===== config.mk =====
export PLATFORM = ihp-sg13g2
export DESIGN_NAME = fsm_control
export DESIGN_NICKNAME = d
export VERILOG_FILES = /design/src/rtl/fsm_control.sv
export SDC_FILE = /design/constraint.sdc
export NUM_CORES = 1
export LEC_CHECK = 0
export BUFFER_PORTS_ARGS = -buffer_cell sg13g2_buf_2
export CAP_MARGIN = 40
export CELL_PAD_IN_SITES_DETAIL_PLACEMENT = 0
export CELL_PAD_IN_SITES_GLOBAL_PLACEMENT = 1
export CORE_ASPECT_RATIO = 1.2
export CORE_MARGIN = 20
export CORE_UTILIZATION = 42
export CTS_BUF_LIST = sg13g2_buf_4
export DETAILED_ROUTE_END_ITERATION = 8
export MAX_ROUTING_LAYER = Metal4
export PLACE_DENSITY = 0.85
export SYNTH_ARGS = -nofsm -noshare
export SYNTH_HDL_FRONTEND = slang
export SYNTH_SLANG_ARGS = --single-unit

===== constraint.sdc =====
create_clock -name Clk -period 3.24 [get_ports Clk]
set_clock_uncertainty 0.1 [all_clocks]
set_input_delay 0.648 -clock Clk [delete_from_list [all_inputs] [get_ports Clk]]
set_output_delay 0.648 -clock Clk [all_outputs]
set_load 0.01 [all_outputs]

===== src/rtl/fsm_control.sv =====
// fsm_control: multi-cycle processor control unit.
// Walks each instruction through IF / ID / EX / MEM / WB / BR. All datapath
// controls are decoded combinationally from the current state and the
// instruction register. Only the state and the retired-instruction counter are
// held in flops.

module fsm_control (
    input  logic        Clk,
    input  logic        Reset,
    input  logic [31:0] Instr,
    input  logic        Instr_Valid,
    input  logic        ALU_zero,
    input  logic        Mem_Ack,
    output logic        IR_LdEn,
    output logic        PC_LdEn,
    output logic        PC_sel,
    output logic        RF_WrEn,
    output logic        RF_WrData_sel,
    output logic        RF_B_sel,
    output logic        ALU_Bin_sel,
    output logic        ALU_Ain_zero,
    output logic [3:0]  ALU_func,
    output logic        MEM_RdEn,
    output logic        MEM_WrEn,
    output logic [31:0] Retired,
    output logic [3:0]  State
);

    typedef enum logic [3:0] {
        S_IF  = 4'd0,
        S_ID  = 4'd1,
        S_EX  = 4'd2,
        S_MEM = 4'd3,
        S_WB  = 4'd4,
        S_BR  = 4'd5
    } state_t;

    typedef enum logic [2:0] {
        C_NOP,
        C_RTYPE,
        C_ALUI,
        C_LOAD,
        C_STORE,
        C_BCOND,
        C_JUMP
    } iclass_t;

    localparam logic [5:0] OP_RTYPE = 6'b100000;
    localparam logic [5:0] OP_ADDI  = 6'b111000;
    localparam logic [5:0] OP_LI    = 6'b110000;
    localparam logic [5:0] OP_ANDI  = 6'b110010;
    localparam logic [5:0] OP_ORI   = 6'b110011;
    localparam logic [5:0] OP_LB    = 6'b000011;
    localparam logic [5:0] OP_LW    = 6'b001111;
    localparam logic [5:0] OP_SB    = 6'b000111;
    localparam logic [5:0] OP_SW    = 6'b011111;
    localparam logic [5:0] OP_BEQ   = 6'b000000;
    localparam logic [5:0] OP_BNE   = 6'b000001;
    localparam logic [5:0] OP_B     = 6'b111111;

    localparam logic [3:0] FUNC_ADD = 4'b0000;
    localparam logic [3:0] FUNC_SUB = 4'b0001;
    localparam logic [3:0] FUNC_AND = 4'b0010;
    localparam logic [3:0] FUNC_OR  = 4'b0011;

    state_t      state_q, state_d;
    logic [31:0] retired_q, retired_d;

    logic [5:0]  opcode;
    iclass_t     iclass;
    logic        is_li;
    logic        is_bne;

    // ALU-side controls derived from the instruction alone; EX drives them
    // and MEM/WB keep driving them so the ALU result stays stable.
    logic        dec_rf_b_sel;
    logic        dec_alu_bin_sel;
    logic        dec_alu_ain_zero;
    logic [3:0]  dec_alu_func;

    logic        ir_ld;
    logic        pc_ld;
    logic        pc_sel;
    logic        rf_wr;
    logic        rf_wrdata_sel;
    logic        rf_b_sel;
    logic        alu_bin_sel;
    logic        alu_ain_zero;
    logic [3:0]  alu_func;
    logic        mem_rd;
    logic        mem_wr;

    // Only the opcode and the low func nibble steer control; the rest of the
    // instruction word feeds the datapath directly.
    logic unused_instr_bits;
    assign unused_instr_bits = ^Instr[25:4];

    assign opcode = Instr[31:26];

    // Sort the opcode into the instruction classes that share a state path.
    always_comb begin
        iclass = C_NOP;
        is_li  = 1'b0;
        is_bne = 1'b0;
        case (opcode)
            OP_RTYPE: iclass = C_RTYPE;
            OP_ADDI,
            OP_ANDI,
            OP_ORI:   iclass = C_ALUI;
            OP_LI: begin
                iclass = C_ALUI;
                is_li  = 1'b1;
            end
            OP_LB,
            OP_LW:    iclass = C_LOAD;
            OP_SB,
            OP_SW:    iclass = C_STORE;
            OP_BEQ:   iclass = C_BCOND;
            OP_BNE: begin
                iclass = C_BCOND;
                is_bne = 1'b1;
            end
            OP_B:     iclass = C_JUMP;
            default:  iclass = C_NOP;
        endcase
    end

    // ALU operand and operation selection per instruction class.
    always_comb begin
        dec_rf_b_sel     = 1'b0;
        dec_alu_bin_sel  = 1'b0;
        dec_alu_ain_zero = 1'b0;
        dec_alu_func     = FUNC_ADD;
        case (iclass)
            C_RTYPE: begin
                dec_rf_b_sel    = 1'b0;
                dec_alu_bin_sel = 1'b0;
                dec_alu_func    = Instr[3:0];
            end
            C_ALUI: begin
                dec_alu_bin_sel  = 1'b1;
                dec_alu_ain_zero = is_li;
                if (opcode == OP_ANDI) begin
                    dec_alu_func = FUNC_AND;
                end else if (opcode == OP_ORI) begin
                    dec_alu_func = FUNC_OR;
                end else begin
                    dec_alu_func = FUNC_ADD;
                end
            end
            C_LOAD: begin
                dec_alu_bin_sel = 1'b1;
                dec_alu_func    = FUNC_ADD;
            end
            C_STORE: begin
                dec_rf_b_sel    = 1'b1;
                dec_alu_bin_sel = 1'b1;
                dec_alu_func    = FUNC_ADD;
            end
            C_BCOND: begin
                dec_rf_b_sel    = 1'b1;
                dec_alu_bin_sel = 1'b0;
                dec_alu_func    = FUNC_SUB;
            end
            default: begin
                dec_rf_b_sel     = 1'b0;
                dec_alu_bin_sel  = 1'b0;
                dec_alu_ain_zero = 1'b0;
                dec_alu_func     = FUNC_ADD;
            end
        endcase
    end

    // Next-state and per-state control outputs; PC_LdEn marks the last cycle
    // of every instruction and is also what advances the retired counter.
    always_comb begin
        state_d       = S_IF;
        ir_ld         = 1'b0;
        pc_ld         = 1'b0;
        pc_sel        = 1'b0;
        rf_wr         = 1'b0;
        rf_wrdata_sel = 1'b0;
        rf_b_sel      = 1'b0;
        alu_bin_sel   = 1'b0;
        alu_ain_zero  = 1'b0;
        alu_func      = FUNC_ADD;
        mem_rd        = 1'b0;
        mem_wr        = 1'b0;
        case (state_q)
            S_IF: begin
                ir_ld   = Instr_Valid;
                state_d = Instr_Valid ? S_ID : S_IF;
            end
            S_ID: begin
                state_d = (iclass == C_JUMP) ? S_BR : S_EX;
            end
            S_EX: begin
                rf_b_sel     = dec_rf_b_sel;
                alu_bin_sel  = dec_alu_bin_sel;
                alu_ain_zero = dec_alu_ain_zero;
                alu_func     = dec_alu_func;
                case (iclass)
                    C_RTYPE,
                    C_ALUI:  state_d = S_WB;
                    C_LOAD,
                    C_STORE: state_d = S_MEM;
                    C_BCOND: begin
                        pc_ld   = 1'b1;
                        pc_sel  = is_bne ? ~ALU_zero : ALU_zero;
                        state_d = S_IF;
                    end
                    default: begin
                        pc_ld   = 1'b1;
                        pc_sel  = 1'b0;
                        state_d = S_IF;
                    end
                endcase
            end
            S_MEM: begin
                rf_b_sel     = dec_rf_b_sel;
                alu_bin_sel  = dec_alu_bin_sel;
                alu_ain_zero = dec_alu_ain_zero;
                alu_func     = dec_alu_func;
                mem_rd       = (iclass == C_LOAD);
                mem_wr       = (iclass == C_STORE);
                if (!Mem_Ack) begin
                    state_d = S_MEM;
                end else if (iclass == C_LOAD) begin
                    state_d = S_WB;
                end else begin
                    pc_ld   = 1'b1;
                    pc_sel  = 1'b0;
                    state_d = S_IF;
                end
            end
            S_WB: begin
                rf_b_sel      = dec_rf_b_sel;
                alu_bin_sel   = dec_alu_bin_sel;
                alu_ain_zero  = dec_alu_ain_zero;
                alu_func      = dec_alu_func;
                rf_wr         = 1'b1;
                rf_wrdata_sel = (iclass != C_LOAD);
                pc_ld         = 1'b1;
                pc_sel        = 1'b0;
                state_d       = S_IF;
            end
            S_BR: begin
                pc_ld   = 1'b1;
                pc_sel  = 1'b1;
                state_d = S_IF;
            end
            default: begin
                state_d = S_IF;
            end
        endcase
    end

    // Retired count advances on the edge that closes an instruction.
    always_comb begin
        retired_d = retired_q;
        if (pc_ld) begin
            retired_d = retired_q + 32'd1;
        end
    end

    // State and retired counter; reset returns to fetch with a cleared count.
    always_ff @(posedge Clk or negedge Reset) begin
        if (!Reset) begin
            state_q   <= S_IF;
            retired_q <= 32'd0;
        end else begin
            state_q   <= state_d;
            retired_q <= retired_d;
        end
    end

    // IR load depends directly on Instr_Valid, so it is masked while reset
    // is held; every other enable is already idle because the state is IF.
    assign IR_LdEn       = ir_ld & Reset;
    assign PC_LdEn       = pc_ld;
    assign PC_sel        = pc_sel;
    assign RF_WrEn       = rf_wr;
    assign RF_WrData_sel = rf_wrdata_sel;
    assign RF_B_sel      = rf_b_sel;
    assign ALU_Bin_sel   = alu_bin_sel;
    assign ALU_Ain_zero  = alu_ain_zero;
    assign ALU_func      = alu_func;
    assign MEM_RdEn      = mem_rd;
    assign MEM_WrEn      = mem_wr;
    assign Retired       = retired_q;
    assign State         = state_q;

endmodule

# --- Word level (Yosys, flattened, before mapping) ---
# Cells that the tools add are included.
word_totals:
  wordCells: 72
  input_bits: 37
  reg_bits: 36
classes:
  addsub: 1
  n_reduce_logical: 13
  n_mux: 31
  n_eq_ne: 23
  bitwise: 2
op_table:
  columns: ["op", "n"]
  rows:
  - ["$eq 6x6->1 const B", 6]
  - ["$add 32x1->32 const B", 1]
  - ["$mux 1", 19]
  - ["$pmux 3 s6", 1]
  - ["$reduce_or 2->1", 7]
  - ["$pmux 3 s4", 1]
  - ["$pmux 4 s3", 1]
  - ["$eq 3x3->1 const B", 3]
  - ["$mux 3", 3]
  - ["$eq 4x2->1 const B", 2]
  - ["$eq 4x3->1 const B", 2]
  - ["$reduce_or 4->1", 2]
  - ["$eq 3x2->1 const B", 2]
  - ["$eq 6x1->1 const B", 1]
  - ["$eq 6x2->1 const B", 1]
  - ["$eq 6x3->1 const B", 1]
  - ["$eq 6x4->1 const B", 1]
  - ["$eq 6x5->1 const B", 1]
  - ["$logic_not 6->1", 1]
  - ["$pmux 3 s2", 1]
  - ["$reduce_or 3->1", 2]
  - ["$eq 4x1->1 const B", 1]
  - ["$logic_not 4->1", 1]
  - ["$mux 2", 2]
  - ["other kinds (7)", 7]

# --- Depth between registers and ports, before layout ---
# Gate-level depths: netlist of run 1.
logic_depth:
  word_depth: 7
  mapped_depth: 8
  mapped_depth_nobuf: 7

# --- Least setup slack after synthesis of run 1 ---
# Ideal clock, no wire load.
synth_timing:
  kind: "input to output"
  from: "in Instr[31]"
  to: "out PC_LdEn"
  path_stages: 5
  arrival_ns: 1.275
  slack_ns: 1.217
  cell_sequence: "nand3b_1 > nor3_2 > o21ai_1 > a21oi_2 > inv_4"
synth_via:
  elab_chain_cells: 7
  word_cells_on_any_way: 26
  cone_classes: "eq/ne (15); mux (5); reduce/logical (6)"
synth_lines:
  columns: ["element", "line", "text"]
  rows:
  - ["start, declared", "10", "input logic [31:0] Instr,"]
  - ["$eq 6x6->1, or another cell as far along", "105", "case (opcode)"]
  - ["$reduce_or 4->1 (no source line), or another cell as far along", null, null]
  - ["$pmux 3 s6 (*)", "105", null]
  - ["$eq 3x2->1, or another cell as far along", "202, 228", null]
  - ["$reduce_or 4->1 (no source line) / $mux 1 (equally long branches)", null, null]
  - ["$mux 1, on equally long branches", "202, 226", null]
  - ["$pmux 1 s3 (*)", "189", "case (state_q)"]
  - ["end, declared", "15", "output logic PC_LdEn,"]
# Mark *: on every way between the ends. The rest lies on a longest branch, timed or not.

# --- Worst setup path in the final report of run 1 ---
layout_timing:
  from: "in Instr[30]"
  to: "out PC_LdEn"
# The elaborated chain is that of the path after synthesis.

==> results.py, run 1 <==
metrics = {
    "pwr": {
        "switchingPower_uw": 295,
        "p_seq_frac": 0.595,
        "peakVddDrop_mv": 1.56,
        "powerDensity_nw_per_um2": 256,
        "clock_power_share": 0.181,
        "swShare": 0.261,
        "combPwrFrac": 0.224,
        "p_int_uw": 836,
        "leakage_nw": 268,
    },
    "floorplanning": {
        "taps": 0,
        "core_area_um2": 8400,
        "die_w_um": 126,
        "die_h_um": 143,
        "rows": 26,
        "die_area_um2": 17900,
        "initial_core_util": 0.440,
        "io-pin-count": 87,
    },
    "clocking": {
        "clkSinkCount": 35,
        "clkLatencyLatePin_ns": 0.22,
        "cts_root_buf": "buf_4",
        "ctsResizeCount": 0,
        "ctsHoldBuffers": 0,
        "clk_pin_slew_ns": 0.04,
        "cts_buffers": 9,
        "htree_levels": 3,
        "cts_tree": "built",
        "postCtsSetupRepairBufs": 0,
        "cts_max_path_buffers": 2,
    },
    "grt": {
        "grt_use_total": 0.0802,
        "antenna_found_initial": 0,
        "grt_pass1_vias": 1873,
        "grt_pass1_wl_mm": 11.3,
        "use_metal3": 0.0894,
        "grt_max_degree": 9,
        "grt_util_metal2": 0.148,
        "use_metal4": 0,
        "grt.busiest_layer": "Metal2",
        "grt_overflow": 0,
    },
    "yosys": {
        "postSynthAreaPerCell_um2": 16.5,
        "yosys_warnings": 1,
        "yosysSeqAreaShare": 0.464,
        "ys_ff_latch": 35,
        "synth_top_area_cell": "dfrbpq_1",
        "postSynthCellCount": 224,
        "netlist_area_um2": 3700,
        "yosys.area.top_type_share": 0.464,
        "syn_nets": 261,
        "yosysUniqueCellTypes": 33,
        "synth_area_leaders": "dfrbpq_1 (46%), xor2_1 (8.6%), nor3_1 (6.1%)",
    },
    "route": {
        "wirelength_mm": 7.21,
        "first_pass_iters": 4,
        "drt_iter0_markers": 82,
        "viasPerCell": 5.71,
        "vias": 1752,
        "drc": 0,
        "routedWlPerCell_um": 23.5,
        "ant_nets": 0,
    },
    "worst_setup_path": {
        "crit_arrival_ns": 1.53,
        "end_kind": "output pin",
        "rr_worst_depth": 7,
        "critPathKind": "in2out",
        "crit_required_ns": 2.49,
        "worst_setup_path_start_kind": "primary input",
        "crit_path_max_fanout": 7,
    },
    "sta": {
        "maxSlewViolCount": 0,
        "post-route-min-period_ns": 2.28,
        "max_freq_mhz": 439,
        "setup-tns-final_ns": 0,
        "relSlewSlack": 0.792,
        "period_share": 0.703,
        "rsz0062_at_grt": "false",
        "fanout_violations": 0,
        "final.setup.worst_slack_ns": 0.962,
        "setup_violations": 0,
        "hold_violations": 0,
        "worst_slew_pin_slew_ns": 0.522,
    },
    "hold_path": {
        "hp-class": "reg2reg",
        "hold_depth": 1,
    },
    "finish": {
        "diodes": 0,
        "nets": 341,
        "drive_above_1_share": 0.267,
        "areaGrowthSynthToFinish_pct": 19.4,
        "utilization": 0.525,
    },
    "place": {
        "io_buffers": 63,
        "dp_slack_ns": 0.950,
        "dp_hpwl_mm": 5.88,
        "gp_congestion": 0.685,
    },
    "run_status": {
        "status": "finished, final reports clean",
    },
    "flow_run": {
        "cap_violations": 0,
    },
}
## state kept, by name, indices dropped and copies added (netlist names)
name and flops:
Retired 32, State 3
## cells in the final DEF, fill, tap and decap left out, drive strengths merged, types with 5 or more instances in the layout
master,synthesis,routed
nor3,27,27
nand4,6,6
inv,15,20
nor2,15,15
xnor2,12,12
xor2,22,22
nor2b,5,5
nand2,17,17
nand3b,5,5
o21ai,8,8
dfrbpq,35,35
nand3,14,14
nor4,9,9
buf,8,86
a21oi,7,7
## stage by stage
| step | instance area, um2 | power, mW | std cells | hold WS [ns] |
|---|---|---|---|---|
| 6_report | 4410 | 1.13 | 307 | 0.175 |
| 5_1_grt | 4410 | 1.19 | 307 | 0.193 |
| 4_1_cts | 4410 | 1.14 | 307 | 0.181 |
| 3_5_place_dp | 4250 | 0.939 | 293 | 0.165 |
| 3_3_place_gp | 4250 | 0.937 | 293 | 0.165 |
| 2_1_floorplan | 3700 | 0.852 | 224 | 0.181 |
## power groups by stage
| stage | clock [mW] | combinational, mW | sequential, mW |
|---|---|---|---|
| 6_report | 0.205 | 0.254 | 0.673 |
| 4_1_cts | 0.212 | 0.258 | 0.674 |
| 3_5_place_dp | 0 | 0.259 | 0.680 |
| 5_1_grt | 0.229 | 0.285 | 0.680 |
| 3_3_place_gp | 0 | 0.258 | 0.679 |
| 2_1_floorplan | 0 | 0.170 | 0.682 |
## layer usage
metal   vias up  wire length [um]
Metal5        -                 0
Metal4        0                70
Metal3       18              3210
Metal2      777              3930
Metal1      957                 -
## worst paths after layout
| path | start | to | slack [ns] |
|---|---|---|---|
| worst max-delay path | Instr[30] | PC_LdEn | 0.96 |
| max in group asynchronous | Reset | Retired[5]$_DFFE_PN0P_ | 1.76 |
| worst min-delay path | Retired[31]$_DFFE_PN0P_ | Retired[31]$_DFFE_PN0P_ | 0.18 |
| min in group asynchronous | Reset | Retired[11]$_DFFE_PN0P_ | 0.73 |
| worst max register to register | Retired[11]$_DFFE_PN0P_ | Retired[29]$_DFFE_PN0P_ | 1.59 |
| worst min register to register | Retired[31]$_DFFE_PN0P_ | Retired[31]$_DFFE_PN0P_ | 0.18 |
## cell families after synthesis
| group | share of synthesized area |
|---|---|
| and+or+nand+nor | 0.305 |
| DFF | 0.464 |
| xor gates and xnor gates | 0.134 |
| buffers and inverters | 0.0545 |
| AOI/OAI and AO/OA | 0.0412 |
| other | 0.00196 |
## synthesized netlist by cell type, drive strengths merged
cell	instances
nor3	27
nand2	17
xor2	22
nand3	14
o21ai	8
nand3b	5
buf	8
dfrbpq	35
a21oi	7
nand4	6
nor2b	5
inv	15
nand2b	3
or4	1
nor2	15
or3	1
nor4	9
and3	2
or2	2
tielo	1
a22oi	1
and2	4
and4	4
xnor2	12
## worst max-delay path: stages
cell,delay [ns]
buf_2,0.07
buf_1,0.14
nor2b_1,0.07
o21ai_1,0.09
nand3_1,0.16
a21oi_2,0.18
inv_4,0.07
buf_2,0.09
## cell type report
| cell class | count | area (um2) |
|---|---|---|
| clock buffer | 9 | 131 |
| clock inverter | 5 | 27.2 |
| fill | 491 | 3980 |
| inverter | 15 | 87.1 |
| multi-input combinational | 165 | 1770 |
| sequential | 35 | 1710 |
| tie | 1 | 7.26 |
| timing repair buffer | 77 | 673 |
Power figures use the tool's default switching activity.
==> run 2, diff against run 1 <==
--- a/config.mk
+++ b/config.mk
@@ -11,11 +11,11 @@
 export CELL_PAD_IN_SITES_GLOBAL_PLACEMENT = 1
 export CORE_ASPECT_RATIO = 1.2
 export CORE_MARGIN = 20
-export CORE_UTILIZATION = 42
+export CORE_UTILIZATION = 39
 export CTS_BUF_LIST = sg13g2_buf_4
 export DETAILED_ROUTE_END_ITERATION = 8
 export MAX_ROUTING_LAYER = Metal4
-export PLACE_DENSITY = 0.85
+export PLACE_DENSITY = 0.79
 export SYNTH_ARGS = -nofsm -noshare
 export SYNTH_HDL_FRONTEND = slang
 export SYNTH_SLANG_ARGS = --single-unit
==> constraint.sdc (replaced) <==
create_clock -name Clk -period 2.21 [get_ports Clk]
set_clock_uncertainty 0.1 [all_clocks]
set_input_delay 0.442 -clock Clk [delete_from_list [all_inputs] [get_ports Clk]]
set_output_delay 0.442 -clock Clk [all_outputs]
set_load 0.01 [all_outputs]
==> run 2 against run 1 <==
Die area grew 5.4%; power rose by 48%; critical path depth shrank 1; non-clock buffer count increased by 1; wire length up 5.9%; sequential power rose by 47%; register-to-register slack worse by 1.1 ns; cell count grew 0.33%; hold slack better by 0.0065 ns.
==> results.py, run 2 (same netlist as run 1, synthesis figures left out) <==
metrics = {
    "clocking": {
        "cts_root_buf": "buf_4",
        "postCtsSetupRepairBufs": 0,
        "cts_buffers": 9,
        "ctsResizeCount": 0,
        "htree_levels": 3,
        "ctsHoldBuffers": 0,
        "clkSinkCount": 35,
        "cts_max_path_buffers": 2,
        "clkLatencyLatePin_ns": 0.22,
        "cts_tree": "built",
        "clk_pin_slew_ns": 0.04,
    },
    "pwr": {
        "switchingPower_uw": 440,
        "p_seq_frac": 0.593,
        "peakVddDrop_mv": 2.60,
        "swShare": 0.264,
        "powerDensity_nw_per_um2": 378,
        "p_int_mw": 1.23,
        "clock_power_share": 0.182,
        "leakage_nw": 302,
        "combPwrFrac": 0.225,
    },
    "floorplanning": {
        "die_w_um": 129,
        "die_area_um2": 18900,
        "rows": 27,
        "taps": 0,
        "core_area_um2": 9010,
        "die_h_um": 147,
        "initial_core_util": 0.410,
        "io-pin-count": 87,
    },
    "finish": {
        "final_common_cell": "buf_2",
        "multiInputGateArea_um2": 1770,
        "final_cells": 308,
        "n_fill_cell": 563,
        "drive_above_1_share": 0.269,
        "nets": 342,
        "ff_latch_area_um2": 1710,
        "largest_reg_flops": 32,
        "final_cell_mix": "buf_2 (64), dfrbpq_1 (35), nor3_1 (25), xor2_1 (22), inv_1 (19)",
        "diodes": 0,
        "areaGrowthSynthToFinish_pct": 19.6,
    },
    "grt": {
        "grt_pass1_wl_mm": 11.7,
        "grt_pass1_vias": 1801,
        "grt_use_total": 0.0775,
        "grt_overflow": 0,
        "grt_max_degree": 9,
        "antenna_found_initial": 0,
    },
    "worst_setup_path": {
        "crit_required_ns": 1.67,
        "end_kind": "output pin",
        "crit_path_max_fanout": 7,
        "crit_arrival_ns": 1.41,
        "max_stage_delay_ns": 0.23,
        "cpMaxStageDelayCell": "dfrbpq_1",
        "path_cells": "inv_1 > nand2_1 > o21ai_1 > nand3_1 > nor3_1 > and2_1 > buf_2",
        "critPathKind": "reg2out",
        "worst_setup_path_start_kind": "register",
    },
    "flow_run": {
        "cap_violations": 0,
    },
    "sta": {
        "maxSlewViolCount": 0,
        "period_share": 0.884,
        "setup_violations": 0,
        "relSlewSlack": 0.806,
        "post-route-min-period_ns": 1.95,
        "worst_slew_pin_slew_ns": 0.485,
        "setup-tns-final_ns": 0,
        "fanout_violations": 0,
        "max_freq_mhz": 512,
        "rsz0062_at_grt": "false",
        "hold_violations": 0,
    },
    "place": {
        "dp_hpwl_mm": 6.11,
        "dp_cells": 294,
        "io_buffers": 63,
        "gp_congestion": 0.717,
    },
    "route": {
        "vias": 1765,
        "metal3_length_mm": 3.32,
        "routedWlPerCell_um": 24.8,
        "wirelength_mm": 7.64,
        "drc": 0,
        "first_pass_iters": 4,
        "drt_iter0_markers": 92,
        "metal2Wirelength_mm": 4.26,
        "viasPerCell": 5.73,
        "ant_nets": 0,
        "metal4_length_um": 56,
    },
    "hold_path": {
        "hp-class": "reg2reg",
    },
    "run_status": {
        "status": "finished, final reports clean",
    },
}
[run 2: layer usage]
metal | global-route usage | part of all wire | vias up
Metal2 | 0.144 | 0.56 | 781
Metal1 | - | - | 961
Metal3 | 0.0860 | 0.43 | 23
Metal5 | - | 0 | -
Metal4 | 0 | 0.0073 | 0
[run 2: final timing paths]
| check | cells after the start | endpoint | from | slack (ns) |
|---|---|---|---|---|
| setup reg to reg | 8 | Retired[15]$_DFFE_PN0P_ | State[1]$_DFF_PN0_ | 0.51 |
| hold reg to reg | 1 | Retired[31]$_DFFE_PN0P_ | Retired[31]$_DFFE_PN0P_ | 0.18 |
| setup / recovery | 7 | ALU_func[2] | State[1]$_DFF_PN0_ | 0.26 |
| min in group asynchronous | 1 | Retired[12]$_DFFE_PN0P_ | Reset | 0.35 |
| hold / removal | 1 | Retired[31]$_DFFE_PN0P_ | Retired[31]$_DFFE_PN0P_ | 0.18 |
| max in group asynchronous | 3 | Retired[31]$_DFFE_PN0P_ | Reset | 1.16 |
[run 2: final cells by class]
class / count / area share
clock buffers: 9 / 0.0295
clock inverters: 5 / 0.00616
inverters: 15 / 0.0197
multi-input cells: 165 / 0.401
flip-flops and latches: 35 / 0.388
tie cells: 1 / 0.00164
repair buffers: 78 / 0.154
[run 2: through the flow]
| stage | power [mW] | area, um2 | hold slack (ns) | setup slack (ns) | utilization |
|---|---|---|---|---|---|
| 6_report | 1.67 | 4420 | 0.182 | 0.257 | 0.491 |
| 2_1_floorplan | 1.25 | 3700 | 0.181 | 0.599 | - |
| 5_1_grt | 1.76 | 4420 | 0.203 | 0.101 | 0.491 |
| 4_1_cts | 1.69 | 4420 | 0.187 | 0.222 | 0.491 |
| 3_5_place_dp | 1.38 | 4260 | 0.175 | 0.197 | 0.473 |
| 3_3_place_gp | 1.38 | 4260 | 0.165 | 0.199 | 0.473 |
[run 2: critical path, delay by kind of cell, from the launching register on]
family / cells / cell delay (ns)
flops: 1 / 0.23
simple gates: 4 / 0.61
compound gates: 1 / 0.17
buf+inv: 2 / 0.18
[run 2: power by group through the flow]
stage | registers, mW | clock network (mW) | logic (mW)
2_1_floorplan | 0.999 | 0 | 0.249
3_3_place_gp | 0.998 | 0 | 0.380
3_5_place_dp | 0.999 | 0 | 0.383
4_1_cts | 0.992 | 0.315 | 0.383
5_1_grt | 1.00 | 0.337 | 0.418
6_report | 0.990 | 0.303 | 0.376
==> run 3, diff against run 2 <==
--- a/config.mk
+++ b/config.mk
@@ -12,7 +12,7 @@
 export CORE_ASPECT_RATIO = 1.2
 export CORE_MARGIN = 20
 export CORE_UTILIZATION = 39
-export CTS_BUF_LIST = sg13g2_buf_4
+export CTS_BUF_LIST = sg13g2_buf_2
 export DETAILED_ROUTE_END_ITERATION = 8
 export MAX_ROUTING_LAYER = Metal4
 export PLACE_DENSITY = 0.79
==> run 3 against run 2 <==
First-iteration DRC count decreased by 12%; maximum frequency decreased by 1.5%; hold slack gained 0.0058 ns; non-clock buffer count is the same; cell count unchanged.
==> results.py, run 3 (same netlist as run 1, synthesis figures left out) <==
metrics = {
    "route": {
        "viasPerCell": 5.79,
        "drc": 0,
        "first_pass_iters": 4,
        "wirelength_mm": 7.62,
        "ant_nets": 0,
        "routedWlPerCell_um": 24.7,
        "drt_iter0_markers": 81,
        "vias": 1782,
    },
    "clocking": {
        "cts_root_buf": "buf_2",
        "htree_levels": 3,
        "clkSinkCount": 35,
        "cts_buffers": 9,
        "clk_pin_slew_ns": 0.05,
        "ctsResizeCount": 0,
        "cts_tree": "built",
        "postCtsSetupRepairBufs": 0,
        "ctsHoldBuffers": 0,
        "clkLatencyLatePin_ns": 0.25,
        "cts_max_path_buffers": 2,
    },
    "finish": {
        "drive_above_1_share": 0.269,
        "diodes": 0,
        "nets": 342,
        "final_cell_mix": "buf_2 (73), dfrbpq_1 (35), nor3_1 (25), xor2_1 (22), inv_1 (19)",
        "largest_reg_flops": 32,
        "areaGrowthSynthToFinish_pct": 18.3,
        "final_common_cell": "buf_2",
    },
    "sta": {
        "setup_violations": 0,
        "relSlewSlack": 0.803,
        "period_share": 0.897,
        "worst_slew_pin_slew_ns": 0.493,
        "maxSlewViolCount": 0,
        "hold_violations": 0,
        "setup-tns-final_ns": 0,
        "fanout_violations": 0,
        "max_freq_mhz": 504,
        "rsz0062_at_grt": "false",
        "post-route-min-period_ns": 1.98,
        "whs_ns": 0.187,
    },
    "grt": {
        "use_metal4": 0,
        "grt_util_metal2": 0.143,
        "antenna_found_initial": 0,
        "grt_overflow": 0,
        "grt_pass1_vias": 1806,
        "use_metal3": 0.0860,
        "grt_pass1_wl_mm": 11.7,
        "grt.busiest_layer": "Metal2",
        "grt_use_total": 0.0772,
        "grt_max_degree": 9,
    },
    "worst_setup_path": {
        "crit_path_max_fanout": 7,
        "crit_arrival_ns": 1.44,
        "worst_setup_path_start_kind": "register",
        "critPathKind": "reg2out",
        "end_kind": "output pin",
        "crit_required_ns": 1.67,
    },
    "floorplanning": {
        "die_h_um": 147,
        "rows": 27,
        "taps": 0,
        "io-pin-count": 87,
        "core_area_um2": 9010,
        "die_w_um": 129,
        "die_area_um2": 18900,
        "initial_core_util": 0.410,
    },
    "place": {
        "io_buffers": 63,
        "dp_hpwl_mm": 6.11,
        "gp_congestion": 0.717,
    },
    "flow_run": {
        "cap_violations": 0,
    },
    "run_status": {
        "status": "finished, final reports clean",
    },
    "pwr": {
        "leakage_nw": 305,
        "powerDensity_nw_per_um2": 364,
        "peakVddDrop_mv": 2.39,
    },
    "hold_path": {
        "hp-class": "reg2reg",
    },
}
[run 3: cell count changes in the layout (fill, tap and decap cells not counted)]
cell,delta
buf_4,-9
buf_2,+9
[run 3: cell type report]
type                    count  area (um2)
fillers                   559        4640
multi-input cells         165        1770
flip-flops and latches     35        1710
repair buffers             78         682
inverters                  15        87.1
clock buffers               9        81.6
clock inverters             5        27.2
tie cells                   1        7.26
[run 3: critical path: stages, from the launching register on]
cell and delay [ns]:
dfrbpq_1 0.24, inv_1 0.10, nand2_1 0.16, o21ai_1 0.17, nand3_1 0.17, nor3_1 0.16
and2_1 0.12, buf_2 0.08
[run 3: layer usage]
layer   vias to the layer above  wire, um
Metal1                      961         -
Metal4                        0        94
Metal5                        -         0
Metal3                       25      3320
Metal2                      796      4210
[run 3: where the power goes]
group / internal, mW / switching, mW
clock network: 0.0867 / 0.142
logic: 0.151 / 0.224
registers: 0.919 / 0.0679
total: 1.16 / 0.434
[run 3: worst paths after layout]
path / slack, ns / startpoint / cells after the start / endpoint
min in group asynchronous: 0.33 / Reset / 1 / Retired[12]$_DFFE_PN0P_
setup / recovery: 0.23 / State[1]$_DFF_PN0_ / 7 / ALU_func[2]
setup reg to reg: 0.51 / State[1]$_DFF_PN0_ / 8 / Retired[15]$_DFFE_PN0P_
max in group asynchronous: 1.19 / Reset / 3 / Retired[31]$_DFFE_PN0P_
hold reg to reg: 0.19 / Retired[31]$_DFFE_PN0P_ / 1 / Retired[31]$_DFFE_PN0P_
hold / removal: 0.19 / Retired[31]$_DFFE_PN0P_ / 1 / Retired[31]$_DFFE_PN0P_
[run 3: through the flow]
step	cells	instance area (um2)	setup slack (ns)	utilization	total power [mW]
6_report	308	4370	0.227	0.485	1.59
2_1_floorplan	224	3700	0.599	-	1.25
3_3_place_gp	294	4260	0.199	0.473	1.38
3_5_place_dp	294	4260	0.197	0.473	1.38
5_1_grt	308	4370	0.0602	0.485	1.67
4_1_cts	308	4370	0.190	0.485	1.61
